`src/rtl/bitfield_unit.sv`:
```
// bitfield_unit: two-stage EXT/INS bitfield execution unit.
// Stage 1 aligns rs and builds the mask; stage 2 applies it.
module bitfield_unit #(
  parameter int TAG_W = 6
) (
  input  logic             clk,
  input  logic             reset_n,
  input  logic             flush,
  input  logic             in_valid,
  output logic             in_ready,
  input  logic             in_op,
  input  logic [31:0]      in_rs,
  input  logic [31:0]      in_rt,
  input  logic [4:0]       in_lsb,
  input  logic [4:0]       in_msbd,
  input  logic [TAG_W-1:0] in_tag,
  output logic             out_valid,
  input  logic             out_ready,
  output logic [31:0]      out_result,
  output logic [TAG_W-1:0] out_tag
);

  typedef struct packed {
    logic             op;
    logic [31:0]      aligned;
    logic [31:0]      mask;
    logic [31:0]      rt;
    logic [TAG_W-1:0] tag;
  } s1_t;

  logic        s1_valid;
  s1_t         s1_q;
  s1_t         s1_d;
  logic        s1_advance;
  logic        accept;
  logic [31:0] hi_mask;
  logic [31:0] lo_mask;
  logic [31:0] s2_res;

  assign s1_advance = !out_valid || out_ready;
  assign in_ready   = !s1_valid || s1_advance;
  assign accept     = in_valid && in_ready && !flush;

  // Align operand; hi covers [msbd:0], lo covers [31:lsb].
  // For INS, msb < lsb makes hi & lo empty, leaving rt intact.
  always_comb begin
    hi_mask    = 32'hFFFF_FFFF >> (5'd31 - in_msbd);
    lo_mask    = 32'hFFFF_FFFF << in_lsb;
    s1_d.op    = in_op;
    s1_d.rt    = in_rt;
    s1_d.tag   = in_tag;
    if (in_op) begin
      s1_d.aligned = in_rs << in_lsb;
      s1_d.mask    = hi_mask & lo_mask;
    end else begin
      s1_d.aligned = in_rs >> in_lsb;
      s1_d.mask    = hi_mask;
    end
  end

  // Apply the mask: zero-extend for EXT, merge into rt for INS.
  always_comb begin
    if (s1_q.op)
      s2_res = (s1_q.rt & ~s1_q.mask)
             | (s1_q.aligned & s1_q.mask);
    else
      s2_res = s1_q.aligned & s1_q.mask;
  end

  // Stage 1 register: loads on accept, holds while stalled.
  always_ff @(posedge clk or negedge reset_n) begin
    if (!reset_n) begin
      s1_valid <= 1'b0;
      s1_q     <= '0;
    end else begin
      if (flush)
        s1_valid <= 1'b0;
      else if (in_ready)
        s1_valid <= in_valid;
      if (accept)
        s1_q <= s1_d;
    end
  end

  // Stage 2 / output register: holds under backpressure.
  always_ff @(posedge clk or negedge reset_n) begin
    if (!reset_n) begin
      out_valid  <= 1'b0;
      out_result <= '0;
      out_tag    <= '0;
    end else begin
      if (flush)
        out_valid <= 1'b0;
      else if (s1_advance)
        out_valid <= s1_valid;
      if (!flush && s1_advance && s1_valid) begin
        out_result <= s2_res;
        out_tag    <= s1_q.tag;
      end
    end
  end

endmodule

```
`config.mk`:
```
export PLATFORM = ihp-sg13g2
export DESIGN_NAME = bitfield_unit
export DESIGN_NICKNAME = d
export VERILOG_FILES = /design/src/rtl/bitfield_unit.sv
export SDC_FILE = /design/constraint.sdc
export NUM_CORES = 1
export LEC_CHECK = 0
export BUFFER_PORTS_ARGS = -buffer_cell sg13g2_buf_1
export CAP_MARGIN = 0
export CORE_MARGIN = 25
export CORE_UTILIZATION = 65
export CTS_CLUSTER_DIAMETER = 60
export DETAILED_ROUTE_END_ITERATION = 8
export GPL_TIMING_DRIVEN = 1
export HOLD_SLACK_MARGIN = 0.12
export PLACE_DENSITY = 0.95
export SETUP_SLACK_MARGIN = 0.1
export SLEW_MARGIN = 25
export SYNTH_ARGS = -nofsm -noshare
export SYNTH_HDL_FRONTEND = slang
export SYNTH_SLANG_ARGS = --single-unit
```
`constraint.sdc`:
```
create_clock -name clk -period 4 [get_ports clk]
set_clock_uncertainty 0.2 [all_clocks]
set_input_delay 0.4 -clock clk [delete_from_list [all_inputs] [get_ports clk]]
set_output_delay 0.4 -clock clk [all_outputs]
set_load 0.005 [all_outputs]
```
==> results_dict.tcl, run 1 <==
set metrics [dict create \
    outcome "finished with violations" \
    violations "max-fanout violations" \
    clock_latency_ps 370 \
    dp_hpwl_um 34300 \
    power_density_nw_per_um2 236 \
    die_h_um 217 \
    cp.arrival_ps 2600 \
    grt.overflow.total 0 \
    synth-seq-area-share_pct 38.7 \
    grt_pass1_wl_um 81800 \
    drv_fanout 1 \
    root_buffer "buf_8" \
    drt_pass1_iterations 5 \
    ys_ff_latch 143 \
    grt.busiest_layer "Metal2" \
    max_stage_delay_ps 360 \
    die_area_um2 47000 \
    wire_per_inst_um 42.8 \
    drt-total-wl_um 57200 \
    nFillCells 903 \
    grt_pass1_vias 10300 \
    gr-usage-metal4_pct 3.07 \
    ctsHtreeMaxLevel 5 \
    io_buffers 125 \
    antenna_found_initial 0 \
    drcViolationCount 0 \
    grt_setup_unrepaired "false" \
    ys.flop_type "dfrbpq_1" \
    required_ps 4040 \
    crit_path_frequent_cell "buf_1" \
    total_power_mw 5.02 \
    crit_chain "dlygate4sd3_1 > buf_1 > nand2b_1 > a21oi_1 > buf_1 > buf_1 > buf_1 > buf_1 > mux2_1" \
    timing.final.crit_share_pct 64.0 \
    num_rows 43 \
    cts_buffers 49 \
    die_w_um 217 \
    yosys_warnings 1 \
    cts.sinks 143 \
    grt_usage_pct 15.2 \
    syn_area_um2 18100 \
    antenna_left 0 \
    start_util_pct 67.1 \
    ir_drop_mv 3.73 \
    fmax_mhz 391 \
    area_growth_pct 17.5 \
    clk_pin_slew_ps 30 \
    vias_per_cell 8.26 \
    p_leak_nw 565 \
    place_congestion 0.643 \
    metal2_usage_pct 38.3 \
    start_kind "input port" \
    finalHoldViolCount 0 \
    slew_headroom_pct 73.0 \
    wl_metal4_um 8770 \
    period_minus_slack_ps 2560 \
    crit_type "in2reg" \
    clockBufferDepth 3 \
    synth_cells 1057 \
    fin_setup_tns_ps 0 \
    vias 11100 \
    yosysUniqueCellTypes 36 \
    finalSetupViolCount 0 \
    slowest_stage "dlygate4sd3_1" \
    slew_viol_final 0 \
    cp_max_fo 8 \
    multi_input_area_um2 9490 \
    synth_fp_nets 1143 \
    wl_metal2_um 25000 \
    grt_max_degree 17 \
    cts_resized 0 \
    synth.avg_cell_area_um2 17.1 \
    grt_util_metal3_pct 21.6 \
    pin_count 126 \
    hold_path_class "reg2reg" \
    coreArea_um2 27000 \
    drt_iter0_markers 1694 \
    nNetsFinal 1412 \
    tritoncts "built" \
    n_tap_cell 0 \
    wl_metal3_um 23100 \
    register_area_um2 7010 \
    cp-end-kind "flip-flop" \
    tightest_slew_ps 677 \
    drive_gt1_share_pct 6.42 \
    cap_violations 0 \
    antenna_cells 0 \
]
[routing by layer]
metal	vias to the layer above	share of wire (%)
Metal1	4508	-
Metal2	5320	44
Metal3	1156	40
Metal4	75	15
Metal5	-	0.77
[critical path, delay by kind of cell]
kind,cells,cell delay [ps]
buffers and inverters,6,1570
AO/OA/AOI/OAI,1,260
multiplexers,1,240
AND/OR/NAND/NOR,1,130
[cell usage in the layout (no fill, tap or decap), types with 2 or more instances in the layout]
cell type and count:
nor2b_1 10, nor2_2 6, a21oi_1 102, buf_8 33, and3_1 2, and2_1 17, inv_2 4, a21oi_2 2
or4_1 3, buf_1 245, mux2_1 148, inv_4 2, nand3_1 24, dfrbpq_1 143, nand2_2 2, nor3_1 15
a221oi_1 32, mux2_2 18, nor4_1 4, a22oi_1 55, mux4_1 31, dlygate4sd3_1 69, nand4_1 3, o21ai_1 58
nor2_1 112, buf_16 16, nand2b_1 12, a21o_1 19, inv_1 55, or2_1 5, nand2_1 87
[worst paths after layout]
path                                       startpoint                         end  depth (start not counted)  slack (ps)
max in group asynchronous                     reset_n  out_result[22]$_DFFE_PN0P_                          6        2170
worst min register to register    s1_q[6]$_DFFE_PN0P_         s1_q[6]$_DFFE_PN0P_                          1         120
worst max-delay path                            flush        s1_q[11]$_DFFE_PN0P_                          9        1440
worst max register to register  out_valid$_DFFE_PN0P_        s1_q[11]$_DFFE_PN0P_                          7        1780
worst min-delay path              s1_q[6]$_DFFE_PN0P_         s1_q[6]$_DFFE_PN0P_                          1         120
min in group asynchronous                     reset_n         s1_q[3]$_DFFE_PN0P_                          1         180
[repair_timing]
item,CTS,global route
setup endpoints to repair,0,0
hold endpoints to repair,65,2
setup buffers,0,0
hold buffers,67,2
[cells by family after synthesis]
group           after synthesis  synth area share, %
compound gates              268                 15.4
buf+inv                     143                 8.88
flops                       143                 38.7
mux                         197                 23.3
simple gates                306                 13.7
[state kept, by name, summed over array words and instances (netlist names)]
register / cells
s1_q: 103
out_result: 32
out_tag: 6
out_valid: 1
s1_valid: 1
[stage by stage]
stage	instance area (µm²)	util [%]	hold slack [ps]	worst slack [ps]	cells
after floorplan	18100	-	63.3	2410	1057
after detailed placement	18600	68.7	89.5	1510	1206
after global placement	18600	68.7	82.9	1590	1206
after global routing	21300	78.8	132	1410	1339
final	21300	78.8	122	1440	1339
after CTS	21200	78.7	121	1720	1337
[final cells by class]
type | count | area share [%]
Clock buffer | 49 | 7.07
Inverter | 46 | 1.26
Multi-Input combinational cell | 771 | 44.6
Timing Repair Buffer | 315 | 13.7
Sequential cell | 143 | 32.9
Clock inverter | 15 | 0.384
[power breakdown]
part / internal, mW / total [mW] / switching [mW]
Combinational: 0.384 / 0.871 / 0.486
Sequential: 2.22 / 2.36 / 0.134
Clock: 1.20 / 1.79 / 0.591
Total: 3.81 / 5.02 / 1.21
[cell usage after synthesis (2+ instances only)]
| library cell | number | area, µm² |
|---|---|---|
| inv_2 | 4 | 29.0 |
| mux2_1 | 148 | 2690 |
| nand3_1 | 24 | 218 |
| nor2_1 | 112 | 813 |
| a221oi_1 | 32 | 464 |
| inv_4 | 2 | 21.8 |
| mux4_1 | 31 | 1180 |
| o21ai_1 | 58 | 526 |
| or4_1 | 3 | 43.5 |
| a22oi_1 | 55 | 597 |
| nand2_1 | 87 | 631 |
| nor3_1 | 15 | 136 |
| buf_2 | 24 | 218 |
| nand2b_1 | 12 | 109 |
| buf_4 | 20 | 290 |
| a21oi_2 | 2 | 29.0 |
| a21oi_1 | 102 | 925 |
| buf_8 | 11 | 259 |
| and2_1 | 17 | 154 |
| nor4_1 | 4 | 43.5 |
| or2_1 | 5 | 45.4 |
| nor2_2 | 6 | 65.3 |
| dfrbpq_1 | 143 | 7010 |
| buf_16 | 7 | 318 |
| and3_1 | 2 | 25.4 |
| buf_1 | 35 | 254 |
| nand2_2 | 2 | 21.8 |
| mux2_2 | 18 | 359 |
| inv_1 | 40 | 218 |
| a21o_1 | 19 | 241 |
| nor2b_1 | 10 | 90.7 |
| nand4_1 | 3 | 32.7 |
Note: power is estimated with default switching activity, not from simulation.
==> run 2, diff against run 1 <==
ABC_AREA = 1   (was unset)
CORE_UTILIZATION = 60   (was 65)
PLACE_DENSITY = 0.91   (was 0.95)
clock period = 2.48 ns   (was 4 ns; I/O delays follow)
==> run 2 against run 1 <==
Effect of this change: the run still ends with max-fanout violations unresolved; synthesized cell count increased by 24%; flip-flop and latch count unchanged; cell count increased by 22%; via count increased by 6.9%; combinational power increased by 50%; worst hold slack got worse by 1.3 ps; sequential power increased by 60%; critical path depth increased by 2; non-clock buffer count increased by 23; critical path type unchanged; largest power group unchanged; highest routed layer unchanged.
==> results_dict.tcl, run 2 <==
set metrics [dict create \
    outcome "finished with violations" \
    violations "max-fanout violations" \
    largest_reg_flops 103 \
    p_leak_nw 669 \
    antenna_left 0 \
    vias 11800 \
    synth_top_area_share_pct 38.8 \
    grt_pass1_vias 11400 \
    required_ps 2530 \
    io_buffers 125 \
    rrSetupSlack_ps 380 \
    coreArea_um2 29400 \
    worst_r2r_endpoint "s1_q[5]$_DFFE_PN0P_" \
    reg2regPathDepth 9 \
    drive_gt1_share_pct 10.2 \
    period_minus_slack_ps 2190 \
    final_common_cell "nand3_1" \
    cp_max_fo 8 \
    gr-usage-metal4_pct 3.77 \
    synth-seq-area-share_pct 38.8 \
    startpoint "out_ready" \
    drv_fanout 1 \
    tritoncts "built" \
    antenna_found_initial 0 \
    die_area_um2 49900 \
    total_power_mw 7.97 \
    ys.flop_type "dfrbpq_1" \
    die_h_um 223 \
    synth_comb_area_leader "simple AND/OR/NAND/NOR gates" \
    synth_commonest_cells "nand3_1, nand2_1, dfrbpq_1, nor2_1, o21ai_1" \
    cts_resized 0 \
    cp-end-kind "flip-flop" \
    cts_buffers 49 \
    p_sw_mw 1.89 \
    finalSetupViolCount 0 \
    power_density_nw_per_um2 368 \
    yosysMostFrequentCell "nand3_1" \
    timing.final.crit_share_pct 88.2 \
    num_rows 45 \
    p_int_mw 6.08 \
    cap_violations 0 \
    drt_pass1_iterations 5 \
    slew_headroom_pct 86.1 \
    grt_setup_unrepaired "false" \
    ir_drop_mv 20.5 \
    fmax_mhz 457 \
    tightest_slew_ps 348 \
    root_buffer "buf_8" \
    start_util_pct 61.4 \
    synth_compound_area_share_pct 9.69 \
    hold_path_class "reg2reg" \
    finalHoldViolCount 0 \
    area_growth_pct 20.1 \
    synth_xor_area_share_pct 0 \
    drcViolationCount 0 \
    nFillCells 1197 \
    synth_top_cells_by_area "dfrbpq_1, nand3_1, nand2_1" \
    yosys.area.top_type "dfrbpq_1" \
    fin_setup_tns_ps 0 \
    synth_cells 1314 \
    ys_ff_latch 143 \
    wire_per_inst_um 34.2 \
    antenna_cells 0 \
    clockPowerShare_pct 36.2 \
    clock_latency_ps 380 \
    drt-total-wl_um 56100 \
    ctsHtreeMaxLevel 5 \
    slew_viol_final 0 \
    vias_per_cell 7.21 \
    final_cell_mix "nand3_1, nand2_1, buf_1" \
    grt_pass1_wl_um 84300 \
    pin_count 126 \
    dp_hpwl_um 36800 \
    grt_max_degree 17 \
    swShare_pct 23.7 \
    start_kind "input port" \
    cp.arrival_ps 2240 \
    grt_usage_pct 14.6 \
    drt_iter0_markers 1127 \
    clk_pin_slew_ps 30 \
    combPwrFrac_pct 16.4 \
    synth.avg_cell_area_um2 13.7 \
    grt.overflow.total 0 \
    hold_ws_ps 120 \
    largest_register "s1_q" \
    nNetsFinal 1713 \
    p_seq_share_pct 47.4 \
    n_tap_cell 0 \
    reg2reg_from "out_valid$_DFFE_PN0P_" \
    crit_type "in2reg" \
    synth_mux_area_share_pct 4.53 \
    place_congestion 0.589 \
    yosysUniqueCellTypes 30 \
    clockBufferDepth 3 \
    yosys.area_share.simple_pct 37.9 \
    yosys_warnings 1 \
    cts.sinks 143 \
    metal2_usage_pct 35.5 \
    synth_fp_nets 1400 \
    syn_area_um2 18000 \
    crit_end "s1_q[5]$_DFFE_PN0P_" \
    die_w_um 223 \
    grt.busiest_layer "Metal2" \
    grt_util_metal3_pct 20.9 \
    top_regs "s1_q (103), out_result (32), out_tag (6)" \
]
## run 2: cell count changes after synthesis, sizes merged, moves of 14 or more
cell    before  now
nand3       24  308
nand2       89  323
mux2       166   45
a22oi       55    5
a21oi      104   66
a221oi      32    0
mux4        31    0
inv         46   71
nor2b       11   34
buf         97   76
a21o        19   34
o21ai       58   72
## run 2: metrics by stage
| stage | cell area (µm²) | instances | utilization, % | setup slack, ps |
|---|---|---|---|---|
| floorplan | 18000 | 1314 | - | 1180 |
| global placement | 18800 | 1495 | 63.8 | 475 |
| detailed placement | 18800 | 1495 | 63.8 | 398 |
| CTS | 21700 | 1640 | 73.7 | 501 |
| global route | 21700 | 1640 | 73.7 | 243 |
| finish | 21700 | 1640 | 73.7 | 293 |
## run 2: power groups by stage
stage	combinational (mW)	sequential (mW)	clock [mW]
2_1_floorplan	0.690	3.72	0
3_3_place_gp	0.996	3.75	0
3_5_place_dp	1.03	3.77	0
4_1_cts	1.22	3.74	2.77
5_1_grt	1.40	3.80	2.97
6_report	1.31	3.77	2.89
## run 2: critical path, stage by stage
cell and delay, ps:
dlygate4sd3_1 360, buf_1 80, nor2b_2 70, nand2_2 90, nand2_2 120, buf_2 210, buf_1 230, buf_1 240
nor2_1 90, a21oi_1 110, dlygate4sd3_1 400
## run 2: cells by family after synthesis
group	after synthesis
AO/OA/AOI/OAI	177
buffers and inverters	147
flip-flops	143
multiplexers	45
AND/OR/NAND/NOR	802
## run 2: layout make-up
class | instances | area [µm²] | share of cell area (%)
clock inverter | 15 | 81.6 | 0.377
sequential | 143 | 7010 | 32.3
clock buffer | 49 | 1500 | 6.94
multi-input combinational | 1024 | 9400 | 43.4
timing repair buffer | 338 | 3220 | 14.8
inverter | 71 | 461 | 2.13
## run 2: how the worst min path moves through the flow
stage / from / depth (start not counted) / endpoint / slack, ps
after floorplan: s1_q[5]$_DFFE_PN0P_ / 2 / s1_q[5]$_DFFE_PN0P_ / 70
final: s1_q[34]$_DFFE_PN0P_ / 1 / s1_q[34]$_DFFE_PN0P_ / 120
after CTS: out_result[30]$_DFFE_PN0P_ / 1 / out_result[30]$_DFFE_PN0P_ / 120
after global routing: s1_q[34]$_DFFE_PN0P_ / 1 / s1_q[34]$_DFFE_PN0P_ / 130
after detailed placement: out_result[28]$_DFFE_PN0P_ / 2 / out_result[28]$_DFFE_PN0P_ / 80
after global placement: out_tag[5]$_DFFE_PN0P_ / 2 / out_tag[5]$_DFFE_PN0P_ / 80
## run 2: what timing repair did
item,4_1_cts,5_1_grt
hold endpoints to repair,93,0
setup buffers,0,0
hold buffers,81,0
## run 2: layer usage
metal / vias up / routed length (µm)
Metal4: 40 / 9070
Metal5: - / 207
Metal2: 5465 / 23900
Metal1: 5174 / -
Metal3: 1147 / 22900
